File: src/rtl/fb_write_sched_pkg.sv
// Shared types and constants for the framebuffer write scheduler.
package fb_write_sched_pkg;

  localparam int NPIX_DEF = 512;   // pixels per frame (power of two)
  localparam int RGB_W    = 24;    // pixel data width

  // Fill-pass sequencer states
  typedef enum logic [1:0] {
    ST_IDLE = 2'd0,
    ST_FILL = 2'd1,
    ST_SWAP = 2'd2
  } fill_state_e;

endpackage

File: src/rtl/fb_write_sched_wr_mux.sv
// Registered 2:1 write mux: host has strict priority over the generator.
// The strobe is high only in the cycle after an accepted write; address
// and data hold their last values otherwise.
module fb_wr_mux
  import fb_write_sched_pkg::*;
#(
  parameter int AW = 9
) (
  input  logic             pixclk,
  input  logic             reset,
  input  logic             host_req,
  input  logic [AW-1:0]    host_addr,
  input  logic [RGB_W-1:0] host_rgb,
  input  logic             gen_we,
  input  logic [AW-1:0]    gen_addr,
  input  logic [RGB_W-1:0] gen_rgb,
  output logic             fb_we,
  output logic [AW-1:0]    fb_addr,
  output logic [RGB_W-1:0] fb_rgb
);

  logic             we_d,   we_q;
  logic [AW-1:0]    addr_d, addr_q;
  logic [RGB_W-1:0] rgb_d,  rgb_q;

  // Select the winning write source; hold address/data when nothing is written
  always_comb begin
    we_d   = 1'b0;
    addr_d = addr_q;
    rgb_d  = rgb_q;
    if (host_req) begin
      we_d   = 1'b1;
      addr_d = host_addr;
      rgb_d  = host_rgb;
    end else if (gen_we) begin
      we_d   = 1'b1;
      addr_d = gen_addr;
      rgb_d  = gen_rgb;
    end
  end

  // Output write port registers
  always_ff @(posedge pixclk or posedge reset) begin
    if (reset) begin
      we_q   <= 1'b0;
      addr_q <= '0;
      rgb_q  <= '0;
    end else begin
      we_q   <= we_d;
      addr_q <= addr_d;
      rgb_q  <= rgb_d;
    end
  end

  assign fb_we   = we_q;
  assign fb_addr = addr_q;
  assign fb_rgb  = rgb_q;

endmodule

File: src/rtl/fb_write_sched.sv
// Double-buffered framebuffer write scheduler. A frame_tick starts one
// fill pass of the back bank from the pattern generator; after the last
// pixel the banks swap. Host writes pre-empt the generator at any time and
// land in whichever bank is the back bank when the strobe appears.
module fb_write_sched
  import fb_write_sched_pkg::*;
#(
  parameter int NPIX = NPIX_DEF,
  parameter int FCW  = 13,
  localparam int AW  = $clog2(NPIX)
) (
  input  logic             pixclk,
  input  logic             reset,
  input  logic             frame_tick,
  output logic [AW-1:0]    gen_addr,
  output logic [FCW-1:0]   gen_frame,
  input  logic             gen_valid,
  input  logic [RGB_W-1:0] gen_rgb,
  output logic             gen_ready,
  input  logic             host_req,
  input  logic [AW-1:0]    host_addr,
  input  logic [RGB_W-1:0] host_rgb,
  output logic             host_gnt,
  output logic             fb_we,
  output logic [AW-1:0]    fb_addr,
  output logic [RGB_W-1:0] fb_rgb,
  output logic             fb_bank,
  output logic             disp_bank,
  output logic             busy,
  output logic             overrun
);

  fill_state_e    state_d, state_q;
  logic [AW-1:0]  ptr_d,   ptr_q;
  logic [FCW-1:0] frame_d, frame_q;
  logic           disp_d,  disp_q;
  logic           ovr_d,   ovr_q;
  logic           gen_we;

  // The generator is only served while filling and while the host is quiet
  assign gen_ready = (state_q == ST_FILL) && !host_req;
  assign gen_we    = gen_ready && gen_valid;
  assign host_gnt  = host_req;
  assign busy      = (state_q != ST_IDLE);

  // Next-state logic: fill pointer, bank swap, frame count, overrun detect
  always_comb begin
    state_d = state_q;
    ptr_d   = ptr_q;
    frame_d = frame_q;
    disp_d  = disp_q;
    // A tick while busy (including the SWAP cycle) is dropped and flagged
    ovr_d   = frame_tick && busy;
    case (state_q)
      ST_IDLE: begin
        if (frame_tick) begin
          state_d = ST_FILL;
          ptr_d   = '0;
        end
      end
      ST_FILL: begin
        if (gen_we) begin
          // Pointer wraps naturally to 0 because NPIX is a power of two
          ptr_d = ptr_q + 1'b1;
          if (ptr_q == AW'(NPIX - 1)) state_d = ST_SWAP;
        end
      end
      ST_SWAP: begin
        disp_d  = ~disp_q;
        frame_d = frame_q + 1'b1;
        state_d = ST_IDLE;
      end
      default: state_d = ST_IDLE;
    endcase
  end

  // Sequencer state registers
  always_ff @(posedge pixclk or posedge reset) begin
    if (reset) begin
      state_q <= ST_IDLE;
      ptr_q   <= '0;
      frame_q <= '0;
      disp_q  <= 1'b0;
      ovr_q   <= 1'b0;
    end else begin
      state_q <= state_d;
      ptr_q   <= ptr_d;
      frame_q <= frame_d;
      disp_q  <= disp_d;
      ovr_q   <= ovr_d;
    end
  end

  fb_wr_mux #(.AW(AW)) u_wr_mux (
    .pixclk    (pixclk),
    .reset     (reset),
    .host_req  (host_req),
    .host_addr (host_addr),
    .host_rgb  (host_rgb),
    .gen_we    (gen_we),
    .gen_addr  (ptr_q),
    .gen_rgb   (gen_rgb),
    .fb_we     (fb_we),
    .fb_addr   (fb_addr),
    .fb_rgb    (fb_rgb)
  );

  assign gen_addr  = ptr_q;
  assign gen_frame = frame_q;
  assign disp_bank = disp_q;
  assign fb_bank   = ~disp_q;
  assign overrun   = ovr_q;

endmodule

File: config.mk
export PLATFORM = ihp-sg13g2
export DESIGN_NAME = fb_write_sched
export DESIGN_NICKNAME = d
export VERILOG_FILES = /design/src/rtl/fb_write_sched_pkg.sv /design/src/rtl/fb_write_sched_wr_mux.sv /design/src/rtl/fb_write_sched.sv
export SDC_FILE = /design/constraint.sdc
export NUM_CORES = 1
export LEC_CHECK = 0
export ABC_AREA = 1
export BUFFER_PORTS_ARGS = -buffer_cell sg13g2_buf_2
export CORE_ASPECT_RATIO = 1.2
export CORE_MARGIN = 24
export CORE_UTILIZATION = 30
export CTS_CLUSTER_SIZE = 5
export DETAILED_ROUTE_END_ITERATION = 10
export GPL_TIMING_DRIVEN = 0
export SYNTH_ARGS = -nofsm -noshare
export SYNTH_HDL_FRONTEND = slang
export SYNTH_SLANG_ARGS = --single-unit
File: constraint.sdc
create_clock -name pixclk -period 2.2 [get_ports pixclk]
set_clock_uncertainty 0.2 [all_clocks]
set_input_delay 0 -clock pixclk [delete_from_list [all_inputs] [get_ports pixclk]]
set_output_delay 0 -clock pixclk [all_outputs]
set_load 0.02 [all_outputs]
======== Word level (Yosys, flattened, before mapping) ========
Cells that the tools add are included.
cells by class
  add/subtract/negate cells ............... 2
  multiply operators ...................... 0
  divide/modulo/power cells ............... 0
  $lt $le $gt $ge ......................... 0
  eq/ne operators ......................... 6
  shifts and indexed selects .............. 0
  multiplexer cells ....................... 13
  bitwise logic cells ..................... 1
  reduce and logical (&&, ||, !) cells .... 10
operator list
  cell                   number
  $mux 24                2
  $mux 9                 4
  $pmux 9 s2             1
  $add 13x1->13 const B  1
  $add 9x1->9 const B    1
  $eq 9x9->1 const B     1
  $mux 2                 3
  $reduce_and 3->1       2
  $reduce_bool 2->1      3
  $ne 2x2->1 const B     2
  $pmux 2 s2             1
  $logic_and 1x1->1      3
  $eq 2x1->1 const B     1
  $eq 2x2->1 const B     1
  $logic_not 2->1        1
  $mux 1                 2
  $ne 2x1->1 const B     1
  $logic_not 1->1        1
  $not 1->1              1
storage, ports and cells
  bits in registers ....................... 60
  bits in latches ......................... 0
  RAM bits ................................ 0
  bits in read-only memories .............. 0
  input bits .............................. 62
  output and inout port bits .............. 62
  logic and storage cells ................. 40
  memories ................................ 0

======== Depth between registers and ports, before layout ========
Gate-level depths: netlist (run 1).
  word-level depth ........................ 5
  gate-level depth with buffers ........... 8
  depth with buffers taken out ............ 7

======== Cells and area by module ========
A second synthesis (run 1) with hierarchy kept.
second synthesis, totals
  cells, all modules ...................... 300
  area, all modules ....................... 5069.4 um^2
modules (own cells, without submodules)
  module          instances  cells each  area an instance (um^2)  sequential area each (um^2)
  fb_wr_mux       1          184         2991.9                   1665.6
  fb_write_sched  1          116         2077.5                   1273.7

======== Worst setup path before layout (run 1) ========
Ideal clock, no wire load.
  path kind ............................... register to register
  from .................................... register ptr_q[0], in the netlist gen_addr[0]
  to ...................................... register ptr_q[7], in the netlist gen_addr[7]
  setup time .............................. 0.120 ns
  arrival time ............................ 0.886 ns
  required time ........................... 1.880 ns
  slack ................................... 0.993 ns
  stages on the path, launching flop included .. 8
  path buffers ............................ 0
  period minus slack after synthesis ...... 1.207 ns
  cell sequence ........................... dfrbpq_1 -> nand2_1 -> nor2_1 -> nand3_1 -> nor2_1 -> nand2_1 -> nand2_1 -> nor2b_1
on the way
  cells in the longest elaborated chain, start to end .. 3
RTL lines
  element                 RTL line              RTL
  from (decl)             fb_write_sched.sv:34  logic [AW-1:0] ptr_d, ptr_q;
  from (signal assigned)  fb_write_sched.sv:87  ptr_q <= ptr_d;
  $add 9x1->9             fb_write_sched.sv:64  ptr_d = ptr_q + 1'b1;
  $mux 9                  fb_write_sched.sv:62  if (gen_we) begin
  $pmux 9 s2              fb_write_sched.sv:54  case (state_q)
No other way between the ends. The select of a mux whose other input is x is not followed.
A chain may end at the register's enable or synchronous reset.

======== Worst setup path after layout (run 1) ========
  from .................................... input host_req
  to ...................................... register u_wr_mux.rgb_q[16], in the netlist u_wr_mux.fb_rgb[16]
on the way
  cells in the longest elaborated chain, start to end .. 4
  elaborated cells between the ends (all ways) .. 5
  classes of those cells .................. mux: 1; reduce/logical: 4
RTL lines
  element                      RTL line                     RTL
  from (decl)                  fb_write_sched.sv:20         input logic host_req,
  $logic_not 1->1              fb_write_sched.sv:41         assign gen_ready = (state_q == ST_FILL) && !host_req;
  $logic_and 1x1->1            fb_write_sched.sv:41
  $logic_and 1x1->1            fb_write_sched.sv:42         assign gen_we = gen_ready && gen_valid;
  $reduce_bool 2->1 (no line)  -
  to (signal assigned)         fb_write_sched_wr_mux.sv:51  rgb_q <= rgb_d;
  to (decl)                    fb_write_sched_wr_mux.sv:24  logic [RGB_W-1:0] rgb_d, rgb_q;
Several ways; a longest one is shown, not always the timed one.

==> run metrics, run 1 <==
worst setup margin=76.4 ps; critical path launch point type=primary input; Peak VDD IR=0.0104 V; max-slew violation count=0; status=complete, but fails checks; Initial DRC Count=a little over 200; DRT Pass-1 Iters=4; diode count=0; final setup violation count=0; DP Wirelength=between 10000 and 15000 µm; power density cells=469 nW/µm²; CTS tree=done; CORE AREA=16600 µm²; clock latency on the worst-skew pair=290 ps; CTS H-tree depth=4; wire per inst=between 20 and 30 µm; Crit path required time=about 2200 ps; mux contribution to synthesized area=0%; sequential-to-total area share from yosys stat=a little under three fifths; CP Max Fanout=8; Inst Count DP=464; CP arrival=2090 ps; post-synthesis net count=378; largest family of logic cells by synthesized area=simple AND/OR/NAND/NOR gates; Yosys cell types=22; Total Power=3.89 mW; Seq cells post-synth=60; failing checks=max-fanout violations; Root Driver=buf_8; RSZ-0062 raised after global routing=false; area share of xor/xnor cells in the synthesized design=2.55%; largest net degree at the start of global routing=17; global-route wire length before repair=23100 µm; Die Y=191 µm; synthesized cell area=5120 µm²; FP Rows=37; Fmax achieved=471 MHz; Bufs on Longest Clock Path=2; dpl ws=354 ps; final non-filler cell total=553; Hold Path Class=in -> reg; Die Area=32000 µm²; port bufs=123; Final Hold Vio Count=0; Simple-Gate Fraction of Synth Area=approximately 20%; # clock sinks=60; kind of end point of the critical path=flip-flop; Via-to-Cell Ratio=roughly 5.5; Crit Path Class=in -> reg; gr ovfl total=0; vias post-DR=around 3000; actual slew at the worst max-slew pin=roughly 260 ps; Leak=593 nW; Tot GR Track Use=6.68%; Reg clk slew, reported paths=30 ps; initial antenna violation count=0; Slew HR=89.7%; P&R area growth vs syn=62.1%; Max Cap Viol=0; n_taps=0; Synth Warn #=1; CTS buffer count=17; Routed WL=15600 µm; vias in the first global route=3117; R2R setup slack=approximately 280 ps; Syn Inst Count=between 300 and 400; WHS=54.0 ps; Routed Antenna Nets=0; compound-cell area share of the yosys netlist=14.1%; Initial Utilization=30.8%; Avg Cell Area, Syn=16.2 µm²; final net count=613; RePlAce Congestion=between 0.5 and 0.6; post-route DRC violation count=0; Setup Total Neg Slack=0 ps; Final Critical Period=2120 ps; Top FF cell, synth=dfrbpq_1; max-fanout violation count=1; chip width=167 µm; share of post-route cells with drive strength above 1=27.3%; fin crit share=between 90% and 100%; # IOs=roughly 120
-- cell families (layout without fill, tap and decap cells) --
logic type                Yosys count  in the layout
xor gates and xnor gates            9              9
AOI/OAI and AO/OA                  75             75
and+or+nand+nor                   122            122
DFF                                60             60
buffers and inverters              50            287
-- what timing repair did --
item,in CTS,in global routing
resized for setup,0,0
hold buffers,68,0
setup endpoints to repair,0,0
setup buffers,0,0
hold endpoints to repair,44,0
-- final timing paths --
| check | cells after the start | endpoint | from |
|---|---|---|---|
| min | 3 | overrun | frame_tick |
| max | 10 | u_wr_mux.fb_rgb[16] | host_req |
| max in group asynchronous | 6 | u_wr_mux.fb_rgb[19] | reset |
| max reg2reg | 10 | u_wr_mux.fb_rgb[6] | state_q[1] |
| min in group asynchronous | 4 | u_wr_mux.fb_rgb[2] | reset |
| min reg2reg | 2 | u_wr_mux.fb_rgb[5] | u_wr_mux.fb_rgb[5] |
-- worst max-delay path, stage by stage --
cell and delay, ps:
dlygate4sd3_1 360, buf_2 110, inv_1 110, buf_1 130, buf_1 200, buf_1 170, o21ai_1 100, dlygate4sd3_1 400
o21ai_1 100, dlygate4sd3_1 400
-- cell usage after synthesis, types with 4 or more instances --
master	count	share of area (%)
a21oi_1	12	2.1
dfrbpq_1	60	57
inv_1	34	3.6
nor2b_1	5	0.89
o21ai_1	55	9.7
nor2_1	22	3.1
nand2b_1	24	4.3
nand2_1	50	7.1
buf_1	10	1.4
xnor2_1	5	1.4
xor2_1	4	1.1
a221oi_1	8	2.3
nand3_1	11	1.9
-- state kept, by name, indices dropped and copies added, names as in the netlist --
register,flops
gen_addr,9
u_wr_mux.fb_addr,9
disp_bank,1
u_wr_mux.fb_we,1
overrun,1
u_wr_mux.fb_rgb,24
gen_frame,13
state_q,2
-- where the power goes --
group	internal (mW)	switching [mW]
logic	0.302	0.348
registers	1.68	0.0737
clock network	1.09	0.400
total	3.07	0.822
-- layer usage --
layer	routed length, µm	global-route usage (%)
Metal4	834	0.310
Metal3	6520	9.72
Metal5	0	0
Metal2	8260	17.7
-- stage by stage --
stage / utilization, % / cell area (µm²)
6_report: 49.8 / 8300
5_1_grt: 49.8 / 8300
4_1_cts: 49.8 / 8300
3_5_place_dp: 38.5 / 6420
3_3_place_gp: 37.5 / 6240
2_1_floorplan: - / 5120
-- placed cells by master (no fill, tap or decap), drive strengths merged --
master / n
nand4: 2
nor2b: 5
dfrbpq: 60
a221oi: 8
nand2: 51
xor2: 4
nand3: 11
buf: 180
nor3: 5
nor2: 23
and2: 1
inv: 39
a21oi: 12
xnor2: 5
nand2b: 24
dlygate4sd3: 68
o21ai: 55
-- area by class of cell --
type                       instances  area [µm²]
buffer                            15         129
multi-input combinational        206        1860
sequential                        60        2940
clock buffer                      17         749
inverter                          35         192
clock inverter                     4        21.8
timing repair buffer             216        2410
fill                             960        8350
Power figures use the tool's default switching activity.
==> run 2: changes to the inputs <==
Settings changed: GPL_ROUTABILITY_DRIVEN set to 0, PLACE_DENSITY_LB_ADDON set to 0.2, TNS_END_PERCENT set to 5.
==> run 2 against run 1 <==
Net effect: the flow still finishes with violations (max-fanout violations); first-iteration DRC count is 35% lower; maximum frequency is 4.7% higher; via count shrank 2.1%; wire length is 2.0% lower; worst hold slack got worse by 34 ps; die area did not move.
==> run metrics, run 2 (same netlist as run 1, synthesis figures left out) <==
Crit Path Class=reg -> reg; routed length on Metal4=461 µm; Via-to-Cell Ratio=5.33; port bufs=123; Tot GR Track Use=6.65%; Filler Cells Inserted=966; Crit path required time=2170 ps; vias post-DR=2958; DRT Pass-1 Iters=4; WL Metal2=roughly 8300 µm; CP Max Fanout=8; clock latency on the worst-skew pair=290 ps; RR Startpoint=state_q[1]; Hold Path End=gen_ready; Hold Path Class=in -> out; combinational share of power=17.0%; fin util=50.1%; largest net degree at the start of global routing=17; FP Rows=37; max-slew violation count=0; WHS=19.9 ps; CP most frequent cell=buf_2; Final Critical Period=between 2000 and 2500 ps; initial antenna violation count=0; Routed WL=15300 µm; final non-filler cell total=555; CORE AREA=16600 µm²; chip width=approximately 170 µm; CP arrival=2000 ps; cell depth of the worst hold path=3; RSZ-0062 raised after global routing=false; max reg flops=24; sw power=0.824 mW; P&R area growth vs syn=63.0%; Reg2Reg Depth=11; Routed Antenna Nets=0; Die Area=32000 µm²; Metal3 wire len=between 6000 and 7000 µm; Final Hold Vio Count=0; switching part of the total power=roughly a fifth; gr ovfl total=0; status=complete, but fails checks; Inst Count DP=463; Fmax achieved=493 MHz; CTS H-tree depth=4; vias in the first global route=3122; Post CTS Setup Buffer Count=0; share of post-route cells with drive strength above 1=27.7%; fin crit share=92.2%; diode count=0; critical path launch point type=flip-flop; Bufs on Longest Clock Path=2; Reg clk slew, reported paths=30 ps; Initial Utilization=a little over 30%; internal power=3.09 mW; Root Driver=buf_8; RR Endpoint=u_wr_mux.fb_rgb[7]; R2R setup slack=approximately 170 ps; Peak VDD IR=0.00594 V; global-route wire length before repair=22900 µm; worst setup margin=172 ps; wire per inst=27.6 µm; kind of end point of the critical path=flip-flop; final setup violation count=0; failing checks=max-fanout violations; power density cells=around 470 nW/µm²; worst-path cell chain=inv_2 > nand2_2 > buf_2 > nor3_2 > nor2_1 > buf_4 > buf_1 > buf_2 > buf_2 > o21ai_1 > dlygate4sd3_1; sequential share of power=44.9%; Initial DRC Count=about 130; CTS buffer count=17; final net count=615; # clock sinks=60; most common cell after layout, fill and taps aside=buf_2; Top Layer Used=Metal5; CP max-delay cell=dlygate4sd3_1; commonest non-fill, non-tap cells in the layout=129 x buf_2, 71 x dlygate4sd3_1, 60 x dfrbpq_1, 55 x o21ai_1, 50 x nand2_1; Clock Power Share=38.2%; post-route DRC violation count=0; max-fanout violation count=1; # IOs=124; Setup Total Neg Slack=0 ps; Leak=between 500 and 600 nW; Die Y=191 µm; dpl ws=362 ps; DP Wirelength=11600 µm; actual slew at the worst max-slew pin=between 200 and 250 ps; Max Cap Viol=0; Slew HR=approximately nine tenths; n_taps=0; Hold Path Origin=host_req; CP peak stage delay=between 300 and 400 ps; CTS tree=done
run 2: timing repair:
action / 4_1_cts / 5_1_grt
hold endpoints to repair: 42 / 0
resized for setup: 0 / 3
hold buffers: 71 / 0
endpoints found under the setup margin: 0 / 5
run 2: worst max-delay path, delay by kind of cell, from the launching register on:
kind	cells	cell delay [ps]
compound gates	1	90
buf+inv	7	1180
flops	1	220
simple gates	3	220
run 2: worst max path at each step:
stage | start | endpoint | slack (ps) | depth (start not counted)
final | state_q[1] | u_wr_mux.fb_rgb[7] | 170 | 11
after global routing | state_q[1] | u_wr_mux.fb_rgb[7] | 20 | 11
after global placement | reset | u_wr_mux.fb_rgb[22] | 220 | 2
after CTS | state_q[1] | u_wr_mux.fb_rgb[7] | 30 | 11
after detailed placement | state_q[1] | u_wr_mux.fb_addr[3] | 360 | 10
after floorplan | reset | disp_bank | 740 | 1
run 2: routing by layer:
metal | global-route usage [%] | vias to the layer above
Metal5 | 0 | -
Metal4 | 0.0563 | 2
Metal3 | 10.1 | 60
Metal2 | 17.3 | 1338
Metal1 | - | 1558
run 2: per-stage QoR:
stage	total power [mW]	area (µm²)
floorplan	2.05	5120
global route	4.07	8350
global placement	2.30	6240
CTS	3.94	8340
finish	3.91	8350
detailed placement	2.32	6410
run 2: power by group through the flow:
stage | registers (mW) | clock network (mW) | logic [mW]
2_1_floorplan | 1.85 | 0 | 0.200
3_3_place_gp | 1.77 | 0 | 0.531
3_5_place_dp | 1.76 | 0 | 0.557
4_1_cts | 1.76 | 1.52 | 0.667
5_1_grt | 1.77 | 1.57 | 0.730
6_report | 1.75 | 1.49 | 0.664
run 2: final cells by class:
type	instances	area [µm²]	area share (%)
clock inverter	4	21.8	0.261
timing repair buffer	218	2450	29.4
buffer	15	129	1.54
inverter	35	192	2.30
clock buffer	17	749	8.98
multi-input combinational	206	1860	22.3
sequential	60	2940	35.2
==> run 3: changes to the inputs <==
Settings changed: CELL_PAD_IN_SITES_DETAIL_PLACEMENT set to 2, CELL_PAD_IN_SITES_GLOBAL_PLACEMENT set to 2, CORE_UTILIZATION 30 to 27.
Clock period 2.2 ns to 1.65 ns, I/O delays scaled along.
==> run 3 against run 2 <==
Net effect: the run still ends with max-fanout violations unresolved; clock-buffer cell count did not move; cell count down 0.72%; maximum frequency increased by 30%; combinational power rose by 31%; critical path depth down 1; setup slack worse by 77 ps; largest cell class unchanged; via count grew 0.68%; sequential share of layout area is 0.36 points higher.
==> run metrics, run 3 (same netlist as run 1, synthesis figures left out) <==
status=complete, but fails checks; failing checks=max-fanout violations; Metal3 wire len=7420 µm; Fmax achieved=~640 MHz; diode count=0; max reg flops=24; Clock Power Share=slightly below 40%; Reg clk slew, reported paths=30 ps; post-route DRC violation count=0; power density cells=roughly 630 nW/µm²; Routed WL=about 17000 µm; commonest non-fill, non-tap cells in the layout=130 x buf_2, 62 x dlygate4sd3_1, 60 x dfrbpq_1, 55 x o21ai_1, 50 x nand2_1; FP Rows=39; gr ovfl total=0; final net count=611; # clock sinks=60; most common cell after layout, fill and taps aside=buf_2; CP peak stage delay=210 ps; switching part of the total power=21.8%; port bufs=123; clock latency on the worst-skew pair=300 ps; worst-path cell chain=inv_2 > nand2_2 > buf_2 > nor3_2 > nor2_2 > buf_4 > buf_2 > buf_4 > buf_4 > a221oi_1; CTS buffer count=17; Filler Cells Inserted=~1200; final setup violation count=0; DP Wirelength=12900 µm; n_taps=0; CP most frequent cell=buf_4; Initial Utilization=27.7%; wire per inst=about 32 µm; Initial DRC Count=140; CP max-delay cell=dfrbpq_1; P&R area growth vs syn=61.4%; vias post-DR=2978; WHS=between 7 and 8 ps; chip width=between 150 and 200 µm; Crit path required time=1590 ps; Final Hold Vio Count=0; Hold Path Origin=host_req; CORE AREA=18500 µm²; global-route wire length before repair=about 26000 µm; # IOs=124; Hold Path Class=in -> out; Routed Antenna Nets=0; fin crit share=94.2%; critical path launch point type=flip-flop; sw power=1.14 mW; max-fanout violation count=1; Slew HR=89.0%; Die Area=roughly 35000 µm²; Tot GR Track Use=6.92%; share of post-route cells with drive strength above 1=28.9%; vias in the first global route=approximately 3400; Leak=699 nW; routed length on Metal4=181 µm; sequential share of power=44.8%; CP arrival=around 1500 ps; Max Cap Viol=0; DRT Pass-1 Iters=4; Crit Path Class=reg -> reg; largest net degree at the start of global routing=17; CTS tree=done; WL Metal2=9770 µm; internal power=4.09 mW; RSZ-0062 raised after global routing=false; Final Critical Period=1550 ps; CP startpoint=state_q[1]; Root Driver=buf_8; CTS H-tree depth=4; initial antenna violation count=0; actual slew at the worst max-slew pin=276 ps; kind of end point of the critical path=flip-flop; CP Max Fanout=8; Via-to-Cell Ratio=5.40; max-slew violation count=0; Die Y=199 µm; Total Power=5.23 mW; combinational share of power=around 17%; RR Startpoint=state_q[1]; Bufs on Longest Clock Path=2; Peak VDD IR=0.0379 V
[run 3: cell types whose count changed in the layout (fill, tap and decap cells not counted), sizes merged]
| cell | before | now |
|---|---|---|
| buf | 179 | 184 |
| dlygate4sd3 | 71 | 62 |
[run 3: final cells by class]
type	count	area (µm²)	share of cell area, %
inverter	35	192	2.33
buffer	15	129	1.56
clock buffer	17	749	9.07
sequential	60	2940	35.6
timing repair buffer	214	2370	28.7
clock inverter	4	21.8	0.264
multi-input combinational	206	1860	22.6
[run 3: final timing paths]
path / cells past startpoint / end / slack (ps)
min in group asynchronous: 4 / u_wr_mux.fb_rgb[7] / 250
max in group asynchronous: 6 / u_wr_mux.fb_rgb[23] / 390
min reg2reg: 2 / u_wr_mux.fb_rgb[9] / 90
max: 10 / u_wr_mux.fb_addr[2] / 100
min: 3 / gen_ready / 7
max reg2reg: 10 / u_wr_mux.fb_addr[2] / 100
[run 3: what timing repair did]
action	4_1_cts	5_1_grt
pin swaps	1	1
hold endpoints to repair	43	0
resized for setup	6	5
endpoints found under the setup margin	25	10
setup buffers	1	4
hold buffers	62	0
[run 3: critical path, delay by kind of cell, from the launching register on]
| kind | cells | cell delay (ps) |
|---|---|---|
| DFF | 1 | 210 |
| buffers and inverters | 6 | 590 |
| and+or+nand+nor | 3 | 250 |
| AOI/OAI and AO/OA | 1 | 150 |
[run 3: layer usage]
layer | vias to the layer above | part of all wire, % | track usage [%]
Metal1 | 1551 | - | -
Metal5 | - | 0 | 0
Metal3 | 23 | 43 | 10.5
Metal4 | 0 | 1.0 | 0
Metal2 | 1404 | 56 | 18.1
[run 3: power groups by stage]
stage	Sequential (mW)	Combinational (mW)	Clock, mW
2_1_floorplan	2.46	0.266	0
3_3_place_gp	2.35	0.716	0
3_5_place_dp	2.36	0.756	0
4_1_cts	2.34	0.870	2.04
5_1_grt	2.37	0.963	2.10
6_report	2.34	0.872	2.02
[run 3: per-stage QoR]
step	utilization [%]	instances	area (µm²)	setup WS, ps	setup TNS [ps]
global route	44.7	551	8260	3.16	0
global placement	33.8	439	6240	-393	-22730
CTS	44.5	547	8210	39.4	0
detailed placement	34.7	463	6410	-246	-4830
floorplan	-	316	5120	190	0
finish	44.7	551	8260	95.5	0
